<file path="src/rtl/randomness_scheduler.sv">
// randomness_scheduler: buffers PRNG words in a small FIFO and hands each
// word to exactly one requesting consumer using registered round-robin
// arbitration. No word is ever delivered twice.
//
// Handshakes:
// - PRNG side uses strict valid/ready. A word transfers on a rising edge when
//   in_prng_valid && out_prng_ready. Ready depends only on registered count.
// - Consumer side is request/grant with no back-pressure. A grant bit seen in
//   a cycle means out_random belongs to that consumer in that same cycle, and
//   the consumer must take it.

package aes128_package;
  // Zero-sharing of n shares needs n-1 fresh elements; the last share is
  // the XOR of the others.
  function automatic int num_share_0(input int num_shares);
    return num_shares - 1;
  endfunction
endpackage

module randomness_scheduler
  import aes128_package::*;
#(
  parameter int NUM_SHARES    = 2,
  parameter int BIT_WIDTH     = 2,
  parameter int NUM_CONSUMERS = 4,
  parameter int FIFO_DEPTH    = 4,
  localparam int RAND_WIDTH   = num_share_0(NUM_SHARES) * BIT_WIDTH,
  localparam int FW           = $clog2(FIFO_DEPTH + 1)
) (
  input  logic                     in_clock,
  input  logic                     in_reset,
  input  logic [RAND_WIDTH-1:0]    in_prng_data,
  input  logic                     in_prng_valid,
  output logic                     out_prng_ready,
  input  logic [NUM_CONSUMERS-1:0] in_request,
  output logic [NUM_CONSUMERS-1:0] out_grant,
  output logic [RAND_WIDTH-1:0]    out_random,
  output logic [FW-1:0]            out_fill,
  output logic                     out_starved
);

  localparam int PW = $clog2(FIFO_DEPTH);
  localparam int CW = (NUM_CONSUMERS > 1) ? $clog2(NUM_CONSUMERS) : 1;

  // Reject unsupported configurations at elaboration time.
  if (NUM_SHARES < 2 || NUM_SHARES > 5) begin : g_bad_shares
    $error("randomness_scheduler: NUM_SHARES must be 2..5");
  end
  if (FIFO_DEPTH < 2 || FIFO_DEPTH > 16 ||
      ((FIFO_DEPTH & (FIFO_DEPTH - 1)) != 0)) begin : g_bad_depth
    $error("randomness_scheduler: FIFO_DEPTH must be a power of two in 2..16");
  end
  if (NUM_CONSUMERS < 1 || NUM_CONSUMERS > 8) begin : g_bad_consumers
    $error("randomness_scheduler: NUM_CONSUMERS must be 1..8");
  end

  logic [RAND_WIDTH-1:0]    mem_q [FIFO_DEPTH];
  logic [PW-1:0]            wr_ptr_q, wr_ptr_d;
  logic [PW-1:0]            rd_ptr_q, rd_ptr_d;
  logic [FW-1:0]            count_q, count_d;
  logic [CW-1:0]            last_q, last_d;
  logic [NUM_CONSUMERS-1:0] grant_q, grant_d;
  logic [RAND_WIDTH-1:0]    random_q, random_d;
  logic                     starved_q, starved_d;

  logic          push;
  logic          pop;
  logic          win_found;
  logic [CW-1:0] win_idx;
  logic [CW-1:0] cand;

  assign out_prng_ready = (count_q != FW'(FIFO_DEPTH));
  assign out_fill       = count_q;
  assign out_grant      = grant_q;
  assign out_random     = random_q;
  assign out_starved    = starved_q;

  // Transfers are judged against the FIFO state at the start of the cycle, so
  // a word pushed this cycle cannot be popped until the next one.
  assign push = in_prng_valid && out_prng_ready;
  assign pop  = (count_q != '0) && (in_request != '0);

  // Round-robin: the first requester strictly after last_q, in cyclic order.
  always_comb begin
    win_found = 1'b0;
    win_idx   = last_q;
    cand      = '0;
    for (int k = 1; k <= NUM_CONSUMERS; k++) begin
      cand = CW'((int'(last_q) + k) % NUM_CONSUMERS);
      if (!win_found && in_request[cand]) begin
        win_found = 1'b1;
        win_idx   = cand;
      end
    end
  end

  // Next-state logic for pointers, occupancy and the registered grant outputs.
  always_comb begin
    wr_ptr_d  = wr_ptr_q;
    rd_ptr_d  = rd_ptr_q;
    count_d   = count_q;
    last_d    = last_q;
    grant_d   = '0;
    random_d  = '0;
    starved_d = (in_request != '0) && (count_q == '0);

    if (push) begin
      wr_ptr_d = wr_ptr_q + PW'(1);
    end
    if (pop) begin
      rd_ptr_d         = rd_ptr_q + PW'(1);
      last_d           = win_idx;
      grant_d[win_idx] = 1'b1;
      random_d         = mem_q[rd_ptr_q];
    end

    case ({push, pop})
      2'b10:   count_d = count_q + FW'(1);
      2'b01:   count_d = count_q - FW'(1);
      default: count_d = count_q;
    endcase
  end

  // Control and output registers; reset discards all buffered words.
  always_ff @(posedge in_clock) begin
    if (in_reset) begin
      wr_ptr_q  <= '0;
      rd_ptr_q  <= '0;
      count_q   <= '0;
      last_q    <= CW'(NUM_CONSUMERS - 1);
      grant_q   <= '0;
      random_q  <= '0;
      starved_q <= 1'b0;
    end else begin
      wr_ptr_q  <= wr_ptr_d;
      rd_ptr_q  <= rd_ptr_d;
      count_q   <= count_d;
      last_q    <= last_d;
      grant_q   <= grant_d;
      random_q  <= random_d;
      starved_q <= starved_d;
    end
  end

  // Storage is not reset; only entries between the pointers are ever read.
  always_ff @(posedge in_clock) begin
    if (!in_reset && push) begin
      mem_q[wr_ptr_q] <= in_prng_data;
    end
  end

endmodule
</file>
<file path="config.mk">
export PLATFORM = asap7
export DESIGN_NAME = randomness_scheduler
export DESIGN_NICKNAME = d
export VERILOG_FILES = /design/src/rtl/randomness_scheduler.sv
export SDC_FILE = /design/constraint.sdc
export NUM_CORES = 1
export LEC_CHECK = 0
export ABC_AREA = 1
export CORE_MARGIN = 1.2
export CORE_UTILIZATION = 25
export CORNER = BC
export DETAILED_ROUTE_END_ITERATION = 16
export DONT_BUFFER_PORTS = 1
export PLACE_DENSITY = 0.41
export SETUP_SLACK_MARGIN = 30.0
export SLEW_MARGIN = 0
export SYNTH_ARGS = -nofsm -noshare
export SYNTH_HDL_FRONTEND = slang
export SYNTH_SLANG_ARGS = --single-unit
export TNS_END_PERCENT = 30
</file>
<file path="constraint.sdc">
# times in ps, capacitances in fF
create_clock -name in_clock -period 220 [get_ports in_clock]
set_input_delay 0 -clock in_clock [delete_from_list [all_inputs] [get_ports in_clock]]
set_output_delay 0 -clock in_clock [all_outputs]
set_load 5 [all_outputs]
</file>
# Word-level counts from Yosys, hierarchy flattened
# Memories as Yosys holds them, arrays and structs flattened. A register that Yosys moved wholly into a read port is not among the register bits.
# Index checks and enable logic that the tools add are counted.
# op_classes
div	0
mux	20
multipliers	0
magnitude_cmp	6
add_sub_neg	8
n_bitwise	1
shift	0
eq_ne	3
n_reduce_logical	17
# op_table
cell	n
< comparator 2 x 3 -> 1 bit, second input constant	5
2-to-1 mux 1 bit	10
adder 2 x 1 -> 2 bit, second input constant	4
binary-select mux 1 bit (select 2 bit)	4
logical AND 1 bit	8
2-to-1 mux 2 bit	4
one-hot mux 3 bit (2 select lines)	1
adder 2 bit, second input constant	2
zero test 1 bit	4
nonzero test 4 bit	1
adder 3 x 1 -> 3 bit, second input constant	1
zero test 3 bit	1
!= test 3 bit, second input constant	1
nonzero test 3 bit	1
subtractor 3 x 1 -> 3 bit, second input constant	1
demux 1 bit (select 2 bit)	1
equality test 2 x 1 -> 1 bit, second input constant	1
equality test 2 bit, second input constant	1
>= comparator 2 x 1 -> 1 bit, second input constant	1
nonzero test 2 bit	1
OR reduction 2 bit	1
inverter 1 bit	1
# totals
out_inout_bits	11
elab_cells	62
ramBits	8
memories	1
input_bits	9
latch_bits	0
rom_bits	0
regBits	14
# memory_table
memory	words	width	rd	rd_ports_with_merged_regs	wr	line	text
mem_q	4	2	1	1	1	57	logic [RAND_WIDTH-1:0] mem_q [FIFO_DEPTH];

# Logic depth before layout (Yosys ltp)
# Gate-level depths: netlist (run 1).
# logic_depth
word_depth	17
ltp_mapped	8
mapped_depth_nobuf	8

# Least setup slack after synthesis (run 1)
# No wires, ideal clock.
# synth_path
path_kind	reg2reg
startpoint	reg count_q[0] (netlist: out_fill[0])
endpoint	reg count_q[0] (netlist: out_fill[0])
required_time_ps	204.8
stages_incl_launch_ff	8
slack_ps	45.1
n_path_buf	0
arrival_time_ps	159.6
cell_sequence	DFFHQNx1 > NAND2x2 > OAI21x1 > INVx3 > NAND2x2 > NAND2x2 > AND2x4 > NOR2x2
# synth_between
elab_chain_len	4
# synth_rtl
item	line	text
start: declaration	60	logic [FW-1:0] count_q, count_d;
start signal: assignment	137	count_q <= count_d;
!= test 3 bit or nonzero test 3 bit (tied branches)	72, 81	
logical AND 1 bit, on equally long branches	80, 81	
equality test 2 x 1 -> 1 bit or equality test 2 bit (tied branches)	117	case ({push, pop})
one-hot mux 3 bit (2 select lines) or nonzero test 2 bit (tied branches)	--	
# Several ways; a longest one is shown, not always the timed one.
# A chain may end at the register's enable or synchronous reset.

# Worst setup path in the final report (run 1)
# layout_path
startpoint	reg count_q[1] (netlist: out_fill[1])
endpoint	reg count_q[0] (netlist: out_fill[0])
# Same word-level chain as after synthesis.

==> results.tsv, run 1 <==
metric	value	unit
Mapped Avg Cell Area	0.119	µm²
H-tree depth	1	
register area share after synthesis	0.363	
Site Rows	31	
Die Wd	11.2	µm
DRT antenna net count	0	
Net count, final	195	
routed wire length	319	µm
first-pass GRT wire length	543	µm
Tmin final	180	ps
power share of the sequential group	0.398	
vias per inst	5.00	
CTS Buf Count	3	
unrepaired setup endpoints after global routing	false	
gr ovfl total	0	
TNS Setup	0	ps
Pleak	0.0127	µW
ys flop type	DFFHQNx1	
most area-consuming cells after synthesis	DFFHQNx1, NAND2x1, INVx1	
Post-synth top cells	INVx1, NAND2x1, DFFHQNx1	
Reg-to-Reg End	out_fill[0]	
die height	11.2	µm
clock latency on the worst-skew pair	36	ps
Final GP Congestion	0.506	
crit-path max FO	8	
DRC viols	0	
M2 wire length	140	µm
Syn Std Cell Area	19.3	µm²
ANT cells	0	
DP Wirelength	260	µm
share of post-route cells with drive strength above 1	0.272	
Post-CTS Setup Inserts	0	
worst setup path class	reg2reg	
#FFs+latches synth	24	
compound-gate portion of the synthesized area	0.195	
vias in the first global route	1249	
combinational share of power	0.510	
MaxCap Viol Count	0	
Slew Limit Fails	0	
Worst Max-Slew Pin Slew	79.2	ps
CP endpoint kind	register	
area delta synth->final	17.7	%
Ports	20	
Net Sw Power	327	µW
status	completed	
Reg2Reg Launch Point	out_fill[1]	
drt wl/cell	1.30	µm
R2R cell count	6	
Port Buffers	0	
core area	72.8	µm²
yosys warns	1	
cell taking the most area after synthesis	DFFHQNx1	
1st-iter DRT viols	22	
CP arrival	210	ps
library cells used by synthesis	22	
Int Pwr	407	µW
Final Setup Violations	0	
Max-slew headroom	0.752	
hold buffer count at CTS	21	
Peak VDD IR	4.18	mV
Initial Util	0.265	
Clock Sinks	24	
Total GRT Usage	0.0332	
DP Area	20.9	µm²
Clk pin slew, worst setup/hold paths	29	ps
WL M4	18	µm
Bufs on Longest Clock Path	2	
largest net degree at the start of global routing	13	
WP data required	249	ps
Initial DRT Pass Iterations	2	
post-cts resize count	0	
root buffer cell	BUFx2	
die area	125	µm²
Endpoint, Worst Hold	out_grant[0]	
count leader, synth	INVx1	
CTS tree	built	
Vias	1230	
Adder-Cell Fraction of Synth Area	0	
sw frac	0.445	
Max Clock Freq	5540	MHz
Post-Syn Instances	162	
post-synth top area share	0.363	
WL M3	152	µm
Syn Nets	171	
worst hold path class	in2reg	
Final Cell Area	22.7	µm²
post-synthesis xor/xnor area fraction	0	
PwrDens	32400	nW/µm²
Final Hold Violating Endpoints	0	
largest family of logic cells by synthesized area	simple AND/OR/NAND/NOR gates	
Simple-Gate Fraction of Synth Area	0.353	
Async SR Flop Fraction	0	
Tcrit/Tclk final	0.820	
Filler Cells Inserted	368	
crit path launch type	register	
skew final	2.54	ps
Clock power frac	0.092	
Reg2Reg Setup Slack	40	ps
Min-Delay Startpoint	in_request[3]	
Hold Path Depth	6	
-- critical path: stages (launching register included) --
cell and delay, ps:
DFFHQNx1 55, NAND2x2 21, OAI21x1 29, NAND3x1 30
NAND2x2 13, AND2x4 18, NOR2x2 6
-- cell families (layout without fill, tap and decap cells) --
family / count (synthesis) / after routing
buffers and inverters: 36 / 58
AO/OA/AOI/OAI: 34 / 34
AND/OR/NAND/NOR: 68 / 68
flip-flops: 24 / 24
-- area by class of cell --
type / instances / area, µm² / share of cell area
clock buffer: 3 / 0.219 / 0.00965
inverter: 34 / 1.57 / 0.0695
multi-input combinational: 102 / 10.5 / 0.465
sequential: 24 / 7.00 / 0.309
tap: 62 / 1.81 / 0.0797
timing repair buffer: 21 / 1.53 / 0.0675
-- flip-flops by register name, indices dropped and copies added (netlist names) --
register,count
wr_ptr_q,2
out_grant,4
out_starved,1
out_fill,3
out_random,2
last_q,2
mem_q,8
rd_ptr_q,2
-- routing by layer --
metal,GRT usage,up-vias,share of wire
M6,0,0,0
M2,0.0715,638,0.44
M3,0.0677,37,0.48
M1,-,545,-
M7,0,-,0
M5,0.00769,0,0.025
M4,0.0142,10,0.056
-- worst max-delay path by stage --
| stage | startpoint | to | slack, ps | depth (start not counted) |
|---|---|---|---|---|
| 2_1_floorplan | out_fill[0] | out_fill[0] | 45 | 7 |
| 4_1_cts | out_fill[1] | out_fill[0] | 38 | 6 |
| 5_1_grt | out_fill[0] | out_fill[0] | 32 | 7 |
| 6_report | out_fill[1] | out_fill[0] | 40 | 6 |
| 3_3_place_gp | out_fill[0] | out_fill[0] | 39 | 7 |
| 3_5_place_dp | out_fill[1] | out_fill[0] | 36 | 6 |
-- metrics by stage --
stage | hold slack [ps] | utilization | std cells | worst slack (ps) | total power, µW
floorplan | 2.18 | - | 162 | 45.1 | 633
global placement | 3.26 | 0.288 | 222 | 39.0 | 657
detailed placement | 3.07 | 0.288 | 222 | 36.1 | 659
CTS | 1.43 | 0.312 | 246 | 38.4 | 744
global route | 3.76 | 0.312 | 246 | 31.7 | 765
finish | 1.70 | 0.312 | 246 | 39.6 | 734
-- power groups by stage --
stage	registers (µW)	logic [µW]	clock network (µW)
CTS	293	380	71.3
global placement	300	357	0
floorplan	292	342	0
finish	292	374	67.6
global route	297	395	73.9
detailed placement	301	358	0
-- cell usage in the layout, fill, tap and decap left out --
cell type / count
INVx3: 2
AND3x1: 6
AOI21x1: 10
OR4x1: 2
DFFHQNx1: 24
OR2x2: 1
OA21x2: 7
NOR2x2: 4
BUFx2: 24
AND2x4: 1
INVx1: 30
NAND2x2: 6
NAND3x1: 2
NOR2x1: 15
AO21x1: 6
AND2x2: 2
NAND2x1: 27
AOI22x1: 2
INVx2: 2
OR4x2: 1
OR3x1: 1
OAI21x1: 9
Note: power is estimated with default switching activity, not from simulation.
==> run 2, diff against run 1 <==
clock period = 180 ps   (was 220 ps; I/O delays follow)
==> results.tsv, run 2 (synthesis gave the netlist of run 1 again) <==
metric	value	unit	change
status	completed		
Site Rows	31		unchanged
Initial Util	0.265		unchanged
drt wl/cell	1.32	µm	+1.9%
CP arrival	205	ps	-4 ps
Vias	1317		+7.1%
root buffer cell	BUFx2		
DP Area	21.1	µm²	+0.84%
gr ovfl total	0		unchanged
Final Cell Area	24.5	µm²	+7.9%
commonest non-fill, non-tap cells in the layout	INVx1, NAND2x1, BUFx2		
cell repeated most along the worst path	NAND2x1		
vias in the first global route	1334		+6.8%
ANT cells	0		unchanged
Endpoint, Worst Hold	mem_q[3][0]		
clock latency on the worst-skew pair	37	ps	about the same
CP peak stage delay	58	ps	+3 ps
max reg flops	8		unchanged
Top reg by flops	mem_q		
Final Setup Violations	0		unchanged
Critical-path top delay cell	DFFHQNx2		
largest net degree at the start of global routing	14		+1
Tcrit/Tclk final	0.918		+0.0977
worst setup path class	reg2reg		
Reg2Reg Setup Slack	15	ps	-25 ps
Clk pin slew, worst setup/hold paths	31	ps	+2 ps
Initial DRT Pass Iterations	2		unchanged
Clock Sinks	24		unchanged
Slew Limit Fails	0		unchanged
CTS tree	built		
Net count, final	206		+5.6%
crit path launch type	register		
share of post-route cells with drive strength above 1	0.367		+0.0956
Max Clock Freq	6050	MHz	+9.2%
Tot Pwr	989	µW	+35%
Hold Path Depth	5		-1
routed wire length	341	µm	+6.9%
Pleak	0.0143	µW	+13%
Layout Cells excl Fill	258		+4.9%
CTS Buf Count	3		unchanged
Bufs on Longest Clock Path	2		unchanged
1st-iter DRT viols	12		-45%
MaxCap Viol Count	0		unchanged
PwrDens	40400	nW/µm²	+25%
TNS Setup	0	ps	unchanged
die area	125	µm²	unchanged
WP data required	220	ps	-29 ps
DP Wirelength	259	µm	-0.31%
core area	72.8	µm²	unchanged
first-pass GRT wire length	575	µm	+5.9%
DRC viols	0		unchanged
H-tree depth	1		unchanged
crit path cell chain	NAND2x2 -> OAI21x1 -> BUFx6f -> BUFx3 -> OR4x1 -> NAND2x1 -> NAND2x1		
Final Hold Violating Endpoints	0		unchanged
area delta synth->final	27.0	%	
unrepaired setup endpoints after global routing	true		
die height	11.2	µm	unchanged
Max-slew headroom	0.724		-0.0284
R2R cell count	7		+1
crit-path max FO	7		-1
Port Buffers	0		unchanged
most common cell after layout, fill and taps aside	INVx1		
Min-Delay Startpoint	in_prng_data[0]		
Tmin final	165	ps	-15.2 ps
vias per inst	5.10		+2.1%
Total GRT Usage	0.0353		+0.00208
Worst Max-Slew Pin Slew	88.3	ps	+9.10 ps
Final GP Congestion	0.487		-3.7%
DRT antenna net count	0		unchanged
Die Wd	11.2	µm	unchanged
Filler Cells Inserted	370		+0.54%
CP endpoint kind	register		
Reg-to-Reg End	mem_q[2][0]		
Peak VDD IR	5.70	mV	+36%
Reg2Reg Launch Point	out_fill[1]		
Placed Instances	223		+0.45%
skew final	3.53	ps	+0.991 ps
Ports	20		unchanged
worst hold path class	in2reg		
## run 2: cell types whose count changed in the layout (fill, tap and decap cells not counted), sizes merged
cell  before  now
BUF       24   36
## run 2: critical path, delay by kind of cell, from the launching register on
kind	cells	cell delay, ps
AOI/OAI and AO/OA	1	9
buffers and inverters	2	35
DFF	1	58
and+or+nand+nor	4	64
## run 2: what timing repair did
item,in CTS,in global routing
hold endpoints to repair,22,0
resized for setup,8,2
pin swaps,7,6
setup buffers,8,3
hold buffers,20,0
gates cloned,0,0
setup endpoints to repair,23,24
## run 2: worst max-delay path by stage
stage | from | endpoint | cells past startpoint
floorplan | out_fill[1] | out_fill[0] | 6
global placement | out_fill[1] | mem_q[0][0] | 7
detailed placement | out_fill[1] | out_fill[0] | 7
CTS | out_fill[0] | mem_q[2][0] | 7
global route | out_fill[1] | mem_q[2][0] | 7
finish | out_fill[1] | mem_q[2][0] | 7
## run 2: per-stage QoR
step	utilization	hold slack, ps	setup slack [ps]
finish	0.336	2.67	14.8
global route	0.336	3.32	10.0
CTS	0.331	1.91	17.0
detailed placement	0.290	1.61	13.4
global placement	0.290	1.27	13.8
floorplan	-	0.306	8.04
## run 2: where the power goes
group          switching (µW)  internal, µW
logic                     312           223
registers                57.3           306
clock network            61.4          29.9
## run 2: layout make-up
| type | count | area (µm²) | area share |
|---|---|---|---|
| clock buffers | 4 | 0.292 | 0.0119 |
| flip-flops and latches | 24 | 7.04 | 0.288 |
| repair buffers | 32 | 2.57 | 0.105 |
| well taps | 62 | 1.81 | 0.0739 |
| multi-input cells | 102 | 11.2 | 0.456 |
| inverters | 34 | 1.60 | 0.0656 |
## run 2: layer usage
layer  vias up  wire [µm]  part of all wire  GRT usage
M4          13         19             0.056     0.0142
M3          42        173              0.51     0.0762
M6           0          0                 0          0
M7           -          0                 0          0
M5           0         10             0.029    0.00802
M1         566          -                 -          -
M2         696        138              0.40     0.0719
